`src/rtl/cat_anim_ctrl.sv`:
```
// cat_anim_ctrl: throw-animation sequencer for the cat sprite.
// Steps IDLE -> WINDUP -> THROW -> RECOVER -> IDLE. Each non-idle pose is
// held for FRAMES_PER_POSE frame ticks, where a frame tick is the rising
// edge of vblnk. Throw power is latched when a request is accepted and is
// presented with a one-cycle release pulse on entry to THROW.
//
// Parameters:
//   FRAMES_PER_POSE  frame ticks per non-idle pose (1..255)
//   PWR_W            throw power width
// Ports:
//   clk60MHz       in   pixel clock
//   rst_n          in   asynchronous active-low reset
//   vblnk          in   vertical blanking; rising edge = frame tick
//   throw_req      in   level request to start a throw
//   throw_power    in   power, sampled on request accept
//   throw_ack      out  one-cycle pulse, request accepted
//   pose_sel       out  0 idle, 1 wind-up, 2 throw, 3 recover
//   busy           out  high whenever not idle
//   release_pulse  out  one-cycle pulse on entry to THROW
//   release_power  out  latched throw power
// Build option:
//   CAT_ANIM_AUTOREPEAT_EN  a held request at the RECOVER exit tick goes
//                           straight to WINDUP without an IDLE cycle.
module cat_anim_ctrl #(
  parameter int unsigned FRAMES_PER_POSE = 8,
  parameter int unsigned PWR_W           = 4
) (
  input  logic             clk60MHz,
  input  logic             rst_n,
  input  logic             vblnk,
  input  logic             throw_req,
  input  logic [PWR_W-1:0] throw_power,
  output logic             throw_ack,
  output logic [1:0]       pose_sel,
  output logic             busy,
  output logic             release_pulse,
  output logic [PWR_W-1:0] release_power
);

  localparam int unsigned FCNT_W = $clog2(FRAMES_PER_POSE + 1);
  localparam logic [FCNT_W-1:0] FCNT_LAST = FCNT_W'(FRAMES_PER_POSE - 1);

  typedef enum logic [1:0] {
    S_IDLE    = 2'd0,
    S_WINDUP  = 2'd1,
    S_THROW   = 2'd2,
    S_RECOVER = 2'd3
  } state_t;

  state_t             state, state_n;
  logic [FCNT_W-1:0]  fcnt, fcnt_n;
  logic               vblnk_d;
  logic               tick;
  logic               busy_q;
  logic               ack_q, ack_n;
  logic               rel_q, rel_n;
  logic [PWR_W-1:0]   pwr_q, pwr_n;

  assign tick = vblnk & ~vblnk_d;

  always_ff @(posedge clk60MHz or negedge rst_n) begin
    if (!rst_n) begin
      state   <= S_IDLE;
      fcnt    <= '0;
      vblnk_d <= 1'b0;
      busy_q  <= 1'b0;
      ack_q   <= 1'b0;
      rel_q   <= 1'b0;
      pwr_q   <= '0;
    end else begin
      state   <= state_n;
      fcnt    <= fcnt_n;
      vblnk_d <= vblnk;
      busy_q  <= (state_n != S_IDLE);
      ack_q   <= ack_n;
      rel_q   <= rel_n;
      pwr_q   <= pwr_n;
    end
  end

  always_comb begin
    state_n = state;
    fcnt_n  = fcnt;
    ack_n   = 1'b0;
    rel_n   = 1'b0;
    pwr_n   = pwr_q;
    if (state == S_IDLE) begin
      // Ticks are ignored here, so a tick coinciding with the accept
      // does not count toward the wind-up pose.
      if (throw_req) begin
        state_n = S_WINDUP;
        fcnt_n  = '0;
        ack_n   = 1'b1;
        pwr_n   = throw_power;
      end
    end else if (tick) begin
      if (fcnt == FCNT_LAST) begin
        fcnt_n = '0;
        case (state)
          S_WINDUP: begin
            state_n = S_THROW;
            rel_n   = 1'b1;
          end
          S_THROW:  state_n = S_RECOVER;
          default: begin
`ifdef CAT_ANIM_AUTOREPEAT_EN
            if (throw_req) begin
              state_n = S_WINDUP;
              ack_n   = 1'b1;
              pwr_n   = throw_power;
            end else begin
              state_n = S_IDLE;
            end
`else
            state_n = S_IDLE;
`endif
          end
        endcase
      end else begin
        fcnt_n = fcnt + FCNT_W'(1);
      end
    end
  end

  assign pose_sel      = state;
  assign busy          = busy_q;
  assign throw_ack     = ack_q;
  assign release_pulse = rel_q;
  assign release_power = pwr_q;

endmodule

```
`config.mk`:
```
export PLATFORM = asap7
export DESIGN_NAME = cat_anim_ctrl
export DESIGN_NICKNAME = d
export VERILOG_FILES = /design/src/rtl/cat_anim_ctrl.sv
export SDC_FILE = /design/constraint.sdc
export NUM_CORES = 1
export LEC_CHECK = 0
export ABC_CLOCK_PERIOD_IN_PS = 370
export BUFFER_PORTS_ARGS = -buffer_cell BUFx2_ASAP7_75t_R
export CAP_MARGIN = 20
export CORE_MARGIN = 1
export CORE_UTILIZATION = 56
export CORNER = BC
export CTS_CLUSTER_SIZE = 40
export DETAILED_ROUTE_END_ITERATION = 8
export PLACE_DENSITY = 0.87
export SLEW_MARGIN = 20
export SYNTH_ARGS = -nofsm -noshare
export SYNTH_HDL_FRONTEND = slang
export SYNTH_SLANG_ARGS = --single-unit
export TNS_END_PERCENT = 5
```
`constraint.sdc`:
```
# times in ps, capacitances in fF
create_clock -name clk60MHz -period 370 [get_ports clk60MHz]
set_input_delay 37 -clock clk60MHz [delete_from_list [all_inputs] [get_ports clk60MHz]]
set_output_delay 37 -clock clk60MHz [all_outputs]
set_load 1 [all_outputs]
```
* After elaboration in Yosys (flattened, before gate mapping)
Cells that the tools add are included.
** Storage, ports and cells
- Register bits :: 14
- Input bits :: 8
- Output and inout bits :: 9
** Cells by class
- Add/subtract/negate cells :: 1
- Equality and inequality tests :: 4
- Muxes and demuxes :: 15
- Bitwise logic cells :: 2
- Reduce and logical (&&, ||, !) cells :: 5
** Operators with widths (count)
- $mux 4 :: 4
- $mux 2 :: 4
- $mux 1 :: 6
- $add 4x1->4 const B :: 1
- $eq 4x3->1 const B :: 1
- $pmux 2 s2 :: 1
- $reduce_and 2->1 :: 2
- $reduce_bool 2->1 :: 2
- $eq 2x1->1 const B :: 1
- $eq 2x2->1 const B :: 1
- $logic_not 2->1 :: 1
- $ne 2x2->1 const B :: 1
- $and 1x1->1 :: 1
- $not 1->1 :: 1

* Depth between registers and ports, before layout
Gate-level depths: netlist of run 1.
- Depth after elaboration :: 6
- Gate-level depth with buffers :: 4
- Mapped depth without buffers :: 3

* Least setup slack after synthesis of run 1
OpenSTA, ideal clock, no wires.
- Path type :: register to register
- Start point :: register fcnt[1]
- End point :: register busy_q (netlist: busy)
- Library setup time :: 5.3 ps
- Data arrival time :: 135.3 ps
- Data required time :: 364.7 ps
- Setup slack :: 229.4 ps
- Stages on the path, launching flop included :: 4
- Path buffers :: 0
- Clock period less this slack :: 140.6 ps
- Path through :: DFFASRHQNx1 > OR3x1 > OR4x2 > OA22x2
** On the way
- Longest elaborated chain between the ends :: 5
** RTL lines
- start: declaration :: RTL line 51 : logic [FCNT_W-1:0] fcnt, fcnt_n;
- start signal: assignment :: RTL line 72 : fcnt <= fcnt_n;
- $eq 4x3->1 :: RTL line 97 : if (fcnt == FCNT_LAST) begin
- $mux 2 :: RTL line 97
- $mux 2 :: RTL line 96 : end else if (tick) begin
- $mux 2 :: RTL line 87 : if (state == S_IDLE) begin
- $reduce_bool 2->1 :: RTL line 74 : busy_q <= (state_n != S_IDLE);
- end signal: assignment :: RTL line 74
- end: declaration :: RTL line 54 : logic busy_q;
Every way passes these cells.
A chain may end at the register's enable or synchronous reset.

* Final worst setup path of run 1
- Start point :: register state[1] (netlist: pose_sel[1])
- End point :: output pose_sel[1]
** RTL lines
- start: declaration :: RTL line 50 : state_t state, state_n;
- start signal: assignment :: RTL line 71 : state <= state_n;
- end: declaration :: RTL line 34 : output logic [1:0] pose_sel,
No word-level cell between the ends.

==> results of run 1 <==
path summary, 6_finish.rpt:
| kind | to | cells past startpoint |
|---|---|---|
| max in group asynchronous | release_power[3] | 1 |
| min reg2reg | fcnt[2] | 1 |
| min in group asynchronous | pose_sel[1] | 1 |
| min | vblnk_d | 1 |
| max reg2reg | fcnt[3] | 3 |
| max | pose_sel[1] | 2 |
final cells by class:
cell class	instances	area [µm²]	area share (%)
clock buffers	3	0.219	1.79
inverters	12	0.554	4.54
multi-input cells	33	3.47	28.4
flip-flops and latches	14	5.31	43.5
well taps	30	0.875	7.17
tie cells	14	0.612	5.02
repair buffers	16	1.17	9.56
sequential cells by signal (all words and copies together) (netlist names):
signal / count
throw_ack: 1
release_pulse: 1
pose_sel: 2
fcnt: 4
busy: 1
vblnk_d: 1
release_power: 4
power breakdown:
part | switching [mW] | internal [mW] | leakage [nW]
Combinational | 0.0361 | 0.0470 | 3.78
Clock | 0.0168 | 0.0110 | 0.130
Sequential | 0.0215 | 0.0787 | 1.61
stage by stage:
step                cells  area (µm²)  power, mW
global placement      119        12.0      0.184
finish                122        12.2      0.211
floorplan              75        10.2      0.173
CTS                   122        12.2      0.212
global route          122        12.2      0.218
detailed placement    119        12.0      0.185
metal layers:
layer | vias to the layer above | part of all wire, % | global-route usage (%)
M2 | 327 | 35 | 9.72
M6 | 0 | 0 | 0
M5 | 0 | 9.3 | 3.28
M1 | 244 | - | -
M3 | 26 | 48 | 9.55
M4 | 14 | 7.1 | 2.25
M7 | - | 0 | 0
critical path, cell delays in order, from the launching register on:
cell and delay [ps]:
DFFASRHQNx1 62, INVx2 18, BUFx2 17
cells by family (layout without fill, tap and decap cells):
family | Yosys count | count (layout) | synth area share (%)
AOI/OAI and AO/OA | 15 | 15 | 16.4
xor gates and xnor gates | 1 | 1 | 1.81
buffers and inverters | 14 | 31 | 8.75
DFF | 14 | 14 | 54.9
other | 1 | 14 | 0.452
and+or+nand+nor | 17 | 17 | 17.6
placed cells by master, fill, tap and decap left out:
| cell type | synthesis | routed |
|---|---|---|
| DFFASRHQNx1 | 14 | 14 |
| BUFx2 | 0 | 19 |
| AOI22x1 | 1 | 1 |
| AND2x4 | 1 | 1 |
| OR3x1 | 1 | 1 |
| AND5x1 | 1 | 1 |
| NOR2x1 | 2 | 2 |
| TIEHIx1 | 1 | 14 |
| NAND3x1 | 1 | 1 |
| AND4x1 | 1 | 1 |
| OAI21x1 | 2 | 2 |
| OR2x2 | 1 | 1 |
| AO21x1 | 5 | 5 |
| XNOR2x1 | 1 | 1 |
| OA21x2 | 5 | 5 |
| OR4x1 | 1 | 1 |
| AND2x2 | 4 | 4 |
| OR4x2 | 1 | 1 |
| OA22x2 | 1 | 1 |
| NAND2x1 | 3 | 3 |
| INVx2 | 2 | 2 |
| OA211x2 | 1 | 1 |
| INVx1 | 10 | 10 |
==> reports/results.ini, run 1 <==
[clock_network]
clock_path_buffers=2
clk_latency_ps=30
hold_buffers=0
cts_buffers=3
cts_tree=done
clock-sinks=14
cts.clk_slew.worst_paths_ps=17
clock-root-buffer=BUFx2
cts_setup_buffers=0
cts_htree_levels=1
cts_resized=0

[hold_path]
hp-start=vblnk
min_path_type=input port to flop

[sta]
max_clock_freq_mhz=6050
period_share_pct=44.7
worst_slack_ps=205
whs_ps=5.98
rsz0062_at_grt=no
max-slew-margin-rel_pct=84.1
final.setup.tns_ps=0
hold_viol=0
min_period_ps=165
tightestPinTransition_ps=51.0
setup_viol=0
slew_viol_final=0
skew_ps=2.23

[global_route]
grt_first_pass_wirelength_um=223
grt_max_degree=15
grt-ovfl-total=0
grt_pass1_vias=584
grt_usage_pct=4.99

[routing]
ant_nets=0
drt-pass1-iter-count=1
avgRoutedWirePerCell_um=1.15
via_count=611
m3WireLength_um=67
m4WireLength_um=10
routed_wl_um=140
drt-initial-drc-count=0
drc=0
wl_m2_um=49
via_per_inst=5.01

[floorplan]
die-area_um2=37.9
initial_core_util_pct=58.2
ioPinCount=17
design.core.area_um2=16.6
rows=15
die_x_um=6.15
die_y_um=6.15

[power_and_ir_drop]
ir_drop_mv=4.77
powerDensity_nw_per_um2=17300
p_leak_nw=5.52

[layout]
drive_above_1_share_pct=38.0
fillCellCount=88
antenna_cells=0
finalNetCount=102
area_growth_pct=26.2
final_util_pct=73.4

[setup_path]
r2r_slack_ps=219
cp.arrival_ps=128
r2r-start=pose_sel[1]
endpoint_kind=output pin
start_kind=flop
crit_required_ps=333
cp_max_fo=6
crit_type=flop to output pin
crit_start=pose_sel[1]

[yosys]
yosysWarnings=1
syn_area_um2=9.67
synth_most_common_cell=DFFASRHQNx1
synth_ff_type=DFFASRHQNx1
synth_seq_area_share_pct=54.9
yosys-top-cells-count=14 x DFFASRHQNx1, 10 x INVx1, 5 x AO21x1, 5 x OA21x2, 4 x AND2x2
syn_inst=62
synth_top_area_share_pct=54.9
synth_seq_cells=14
avgSynthCellArea_um2=0.156
ys_types=23
synthTopCellsByArea=DFFASRHQNx1 55%, OA21x2 5.3%, AO21x1 4.5%
async_reset_ff_share_pct=100
synth_top_area_cell=DFFASRHQNx1

[run_status]
status=finished clean

[placed_design]
io_buffers=16
place_congestion=0.494
place_ws_ps=222
dp_hpwl_um=115

[flow_run]
max_cap_violations=0

No activity file was read; power rests on OpenSTA's default activity.
==> run 2, diff against run 1 <==
- ABC_CLOCK_PERIOD_IN_PS: 370 -> 165
- CORE_UTILIZATION: 56 -> 52
- PLACE_DENSITY: 0.87 -> 0.82
- clock period: 370 -> 165 ps (I/O delays scaled with it)
==> run 2 against run 1 <==
Global-route usage rose by 0.56 points. First-iteration DRC count rose by 8. Clock skew rose by 0.089 ps. Total power rose by 150%. Sequential share of layout area fell by 2.9 points. Worst setup slack got worse by 190 ps. Sequential power rose by 110%. Register-to-register slack got worse by 210 ps. Critical path depth rose by 1. Cell count rose by 8.2%. Core utilization rose by 2.2 points.
==> reports/results.ini, run 2 (same netlist as run 1, synthesis figures left out) <==
[run_status]
status=finished clean

[setup_path]
crit_chain=AND2x4 -> OR4x1 -> OA211x2
crit_buf_inv=0  ; -2
endpoint_kind=flop
r2r_slack_ps=12  ; -208 ps
crit_path_top_delay_cell=DFFASRHQNx1
worst_r2r_endpoint=fcnt[3]
ff2ff_path_depth=3  ; unchanged
crit_start=pose_sel[1]
cp_max_fo=6  ; unchanged
r2r-start=pose_sel[1]
crit_cells=3  ; +1
cp.arrival_ps=181  ; +52 ps
start_kind=flop
crit_path_end=fcnt[3]
crit_family=flip-flops
crit_required_ps=192  ; -141 ps
crit_type=flop to flop
cpPeakStageDelay_ps=63  ; about the same

[sta]
tightestPinTransition_ps=51.8  ; +0.811 ps
max-slew-margin-rel_pct=83.8  ; -0.25 points
slew_viol_final=0  ; unchanged
period_share_pct=93.0
final.setup.tns_ps=0  ; unchanged
skew_ps=2.32  ; +0.0887 ps
min_period_ps=153
hold_viol=0  ; unchanged
worst_slack_ps=11.6  ; -193 ps
setup_viol=0  ; unchanged
max_clock_freq_mhz=6520
rsz0062_at_grt=no

[layout]
final_util_pct=75.6  ; +2.2 points
final_area_um2=13.1  ; +7.0%
finalNetCount=111  ; +8.8%
antenna_cells=0  ; unchanged
fin_cells=132  ; +8.2%
final_cell_mix=26 x BUFx2, 14 x DFFASRHQNx1, 14 x TIEHIx1, 10 x INVx1
fillCellCount=81  ; -8.0%
drive_above_1_share_pct=44.1  ; +6.1 points
area_growth_pct=35.1
layout_commonest_cell=BUFx2

[floorplan]
initial_core_util_pct=56.0  ; -2.2 points
ioPinCount=17  ; unchanged
die-area_um2=39.8  ; +5.2%
rows=15  ; unchanged
design.core.area_um2=17.3  ; +3.9%
die_y_um=6.31  ; +2.6%
die_x_um=6.31  ; +2.6%

[routing]
routed.top_layer=M5
via_count=714  ; +17%
wl_m2_um=61  ; +24%
ant_nets=0  ; unchanged
drt-initial-drc-count=8  ; +8
m3WireLength_um=81  ; +21%
drc=0  ; unchanged
routed_wl_um=167  ; +19%
m4WireLength_um=10  ; unchanged
via_per_inst=5.41  ; +8.0%
drt-pass1-iter-count=2  ; +1
avgRoutedWirePerCell_um=1.27  ; +10%

[placed_design]
dp_cells=121  ; +1.7%
place_ws_ps=15.7  ; -206 ps
dp_hpwl_um=127  ; +10%
io_buffers=16  ; unchanged
place_congestion=0.501  ; +1.4%
place_area_um2=12.2  ; +1.5%

[power_and_ir_drop]
share_seq_of_total_power_pct=41.1  ; -6.4 points
combPwrFrac_pct=40.9  ; +1.5 points
powerDensity_nw_per_um2=40100  ; +130%
ir_drop_mv=10.9  ; +130%
p_leak_nw=6.12  ; +11%
clkPwrFrac_pct=17.9  ; +4.7 points
p_int_uw=346  ; +150%
swShare_pct=33.8  ; -1.4 points
p_switching_uw=177  ; +140%

[global_route]
grt_first_pass_wirelength_um=288  ; +29%
grt-ovfl-total=0  ; unchanged
grt_max_degree=15  ; unchanged
grt_pass1_vias=676  ; +16%
grt_usage_pct=5.56  ; +0.56 points

[clock_network]
cts_buffers=3  ; unchanged
cts_tree=done
cts_resized=0  ; unchanged
cts_htree_levels=1  ; unchanged
clock-root-buffer=BUFx2
clk_latency_ps=31  ; about the same
cts.clk_slew.worst_paths_ps=19  ; +2 ps
clock-sinks=14  ; unchanged
clock_path_buffers=2  ; unchanged

[flow_run]
max_cap_violations=0  ; unchanged

[hold_path]
min_path_type=input port to flop

## run 2: how the worst min path moves through the flow
stage | startpoint | end | slack [ps] | depth (start not counted)
after global routing | throw_req | busy | 2 | 2
final | throw_req | busy | 2 | 2
after detailed placement | vblnk | vblnk_d | 20 | 1
after CTS | throw_req | busy | 2 | 2
after global placement | vblnk | vblnk_d | 19 | 1
after floorplan | rst_n | busy | -0.4 | 0
## run 2: repair_timing
action	in CTS	in global routing
hold endpoints to repair	18	0
setup buffers	0	0
hold buffers	7	0
## run 2: power groups by stage
stage | clock [mW] | combinational, mW | sequential (mW)
global route | 0.0966 | 0.224 | 0.219
global placement | 0 | 0.208 | 0.217
finish | 0.0940 | 0.214 | 0.215
detailed placement | 0 | 0.210 | 0.219
floorplan | 0 | 0.180 | 0.208
CTS | 0.0944 | 0.214 | 0.215
## run 2: metrics by stage
stage	total power [mW]	hold slack [ps]
floorplan	0.388	-0.403
global placement	0.426	19.4
detailed placement	0.428	19.7
CTS	0.524	1.89
global route	0.539	1.79
finish	0.524	1.88
## run 2: final cells by class
class	instances	area, µm²	area share (%)
sequential	14	5.31	40.6
clock buffer	4	0.394	3.01
multi-input combinational	33	3.47	26.6
inverter	12	0.554	4.24
tap	30	0.875	6.70
tie	14	0.612	4.69
timing repair buffer	25	1.85	14.2
## run 2: layer usage
| metal | GRT usage, % | up-vias |
|---|---|---|
| M2 | 11.4 | 378 |
| M3 | 10.9 | 53 |
| M5 | 3.37 | 0 |
| M7 | 0 | - |
| M4 | 1.75 | 19 |
| M1 | - | 264 |
| M6 | 0 | 0 |
==> run 3, diff against run 2 <==
- CORE_MARGIN: 1 -> 0.5
==> run 3 against run 2 <==
Critical path depth is the same. Sequential power hardly changed. Critical endpoint unchanged. Combinational power barely moved. Wire length decreased by 11%. Flip-flop and latch count is the same.
==> reports/results.ini, run 3 (same netlist as run 1, synthesis figures left out) <==
[setup_path]
crit_path_top_delay_cell=DFFASRHQNx1
endpoint_kind=flop
crit_chain=AND2x4 -> OR4x1 -> OA211x2
cpPeakStageDelay_ps=63  ; about the same
crit_required_ps=193  ; about the same
cp_max_fo=6  ; unchanged
start_kind=flop
crit_type=flop to flop
cp.arrival_ps=180  ; about the same

[global_route]
grt_first_pass_wirelength_um=240  ; -17%
grt-ovfl-total=0  ; unchanged
grt_max_degree=15  ; unchanged
grt_pass1_vias=623  ; -7.8%
grt_usage_pct=7.04  ; +1.5 points

[layout]
drive_above_1_share_pct=44.1  ; unchanged
final_area_um2=13.1  ; unchanged
final_util_pct=75.6  ; unchanged
fin_cells=132  ; unchanged
antenna_cells=0  ; unchanged
fillCellCount=86  ; +6.2%
area_growth_pct=35.1  ; unchanged
final_cell_mix=26 x BUFx2, 14 x DFFASRHQNx1, 14 x TIEHIx1, 10 x INVx1
layout_commonest_cell=BUFx2
finalNetCount=111  ; unchanged

[clock_network]
cts_buffers=3  ; unchanged
cts.clk_slew.worst_paths_ps=19  ; about the same
clock_path_buffers=2  ; unchanged
clock-sinks=14  ; unchanged
clk_latency_ps=31  ; about the same
cts_resized=0  ; unchanged
cts_tree=done
clock-root-buffer=BUFx2
cts_htree_levels=1  ; unchanged

[sta]
worst_slack_ps=12.5  ; +0.827 ps
setup_viol=0  ; unchanged
hold_viol=0  ; unchanged
min_period_ps=153  ; -0.827 ps
period_share_pct=92.5  ; -0.50 points
max-slew-margin-rel_pct=84.3  ; +0.47 points
rsz0062_at_grt=no
tightestPinTransition_ps=50.3  ; -1.51 ps
skew_ps=2.10  ; -0.226 ps
final.setup.tns_ps=0  ; unchanged
slew_viol_final=0  ; unchanged
max_clock_freq_mhz=6560  ; +0.54%

[power_and_ir_drop]
swShare_pct=33.6  ; -0.23 points
combPwrFrac_pct=40.8  ; about the same
p_leak_nw=6.12  ; unchanged
p_int_uw=346  ; about the same
ir_drop_mv=10.8  ; -0.23%
clkPwrFrac_pct=18.0  ; about the same
powerDensity_nw_per_um2=40000  ; -0.35%
share_seq_of_total_power_pct=41.2  ; about the same
p_switching_uw=175  ; -1.0%

[placed_design]
dp_hpwl_um=112  ; -12%
io_buffers=16  ; unchanged
place_area_um2=12.2  ; unchanged
place_ws_ps=15.7  ; -0.00650 ps
place_congestion=0.497  ; -0.84%
dp_cells=121  ; unchanged

[routing]
routed_wl_um=148  ; -11%
m3WireLength_um=75  ; -7.4%
routed.top_layer=M5
avgRoutedWirePerCell_um=1.12  ; -11%
wl_m2_um=53  ; -13%
m4WireLength_um=10  ; unchanged
via_count=665  ; -6.9%
drt-initial-drc-count=13  ; +5
ant_nets=0  ; unchanged
drc=0  ; unchanged
via_per_inst=5.04  ; -6.9%
drt-pass1-iter-count=2  ; unchanged

[floorplan]
ioPinCount=17  ; unchanged
die-area_um2=28.2  ; -29%
initial_core_util_pct=56.0  ; unchanged
rows=15  ; unchanged
die_y_um=5.31  ; -16%
design.core.area_um2=17.3  ; unchanged
die_x_um=5.31  ; -16%

[hold_path]
min_path_type=input port to flop

[flow_run]
max_cap_violations=0  ; unchanged

[run_status]
status=finished clean

## run 3: cell counts in the layout (fill, tap and decap cells not counted)
Identical to the previous run, type by type.
## run 3: critical path, delay by kind of cell (launching register included)
kind	cells	cell delay (ps)
flip-flops	1	63
AND/OR/NAND/NOR	2	60
AO/OA/AOI/OAI	1	26
## run 3: stage by stage
stage / power, mW / hold slack [ps]
after detailed placement: 0.427 / 19.8
final: 0.522 / 1.84
after global routing: 0.536 / 2.18
after floorplan: 0.388 / -0.403
after global placement: 0.425 / 19.3
after CTS: 0.523 / 2.06
## run 3: power by group through the flow
stage / sequential (mW) / combinational, mW / clock [mW]
after floorplan: 0.208 / 0.180 / 0
after global placement: 0.217 / 0.208 / 0
after detailed placement: 0.219 / 0.208 / 0
after CTS: 0.215 / 0.213 / 0.0944
after global routing: 0.218 / 0.222 / 0.0963
final: 0.215 / 0.213 / 0.0939
## run 3: area by class of cell
cell class,count,area (µm²),share of cell area (%)
sequential,14,5.31,40.6
multi-input combinational,33,3.47,26.6
timing repair buffer,25,1.85,14.2
tap,30,0.875,6.70
tie,14,0.612,4.69
inverter,12,0.554,4.24
clock buffer,4,0.394,3.01
## run 3: routing by layer
layer	GRT usage, %	vias up
M1	-	263
M2	15.9	345
M3	13.1	40
M4	1.83	17
M5	4.42	0
M6	0	0
M7	0	-
## run 3: what timing repair did
action / 4_1_cts / 5_1_grt
endpoints found under the hold margin: 18 / 0
setup buffers: 0 / 0
hold buffers: 7 / 0
## run 3: final timing paths
check,to,slack [ps],cells past startpoint,from
worst min register to register,fcnt[2],44,1,fcnt[2]
min in group asynchronous,busy,9,3,rst_n
max in group asynchronous,release_power[1],144,3,rst_n
worst min-delay path,busy,2,2,throw_req
worst max register to register,fcnt[3],12,3,pose_sel[1]
worst max-delay path,fcnt[3],12,3,pose_sel[1]
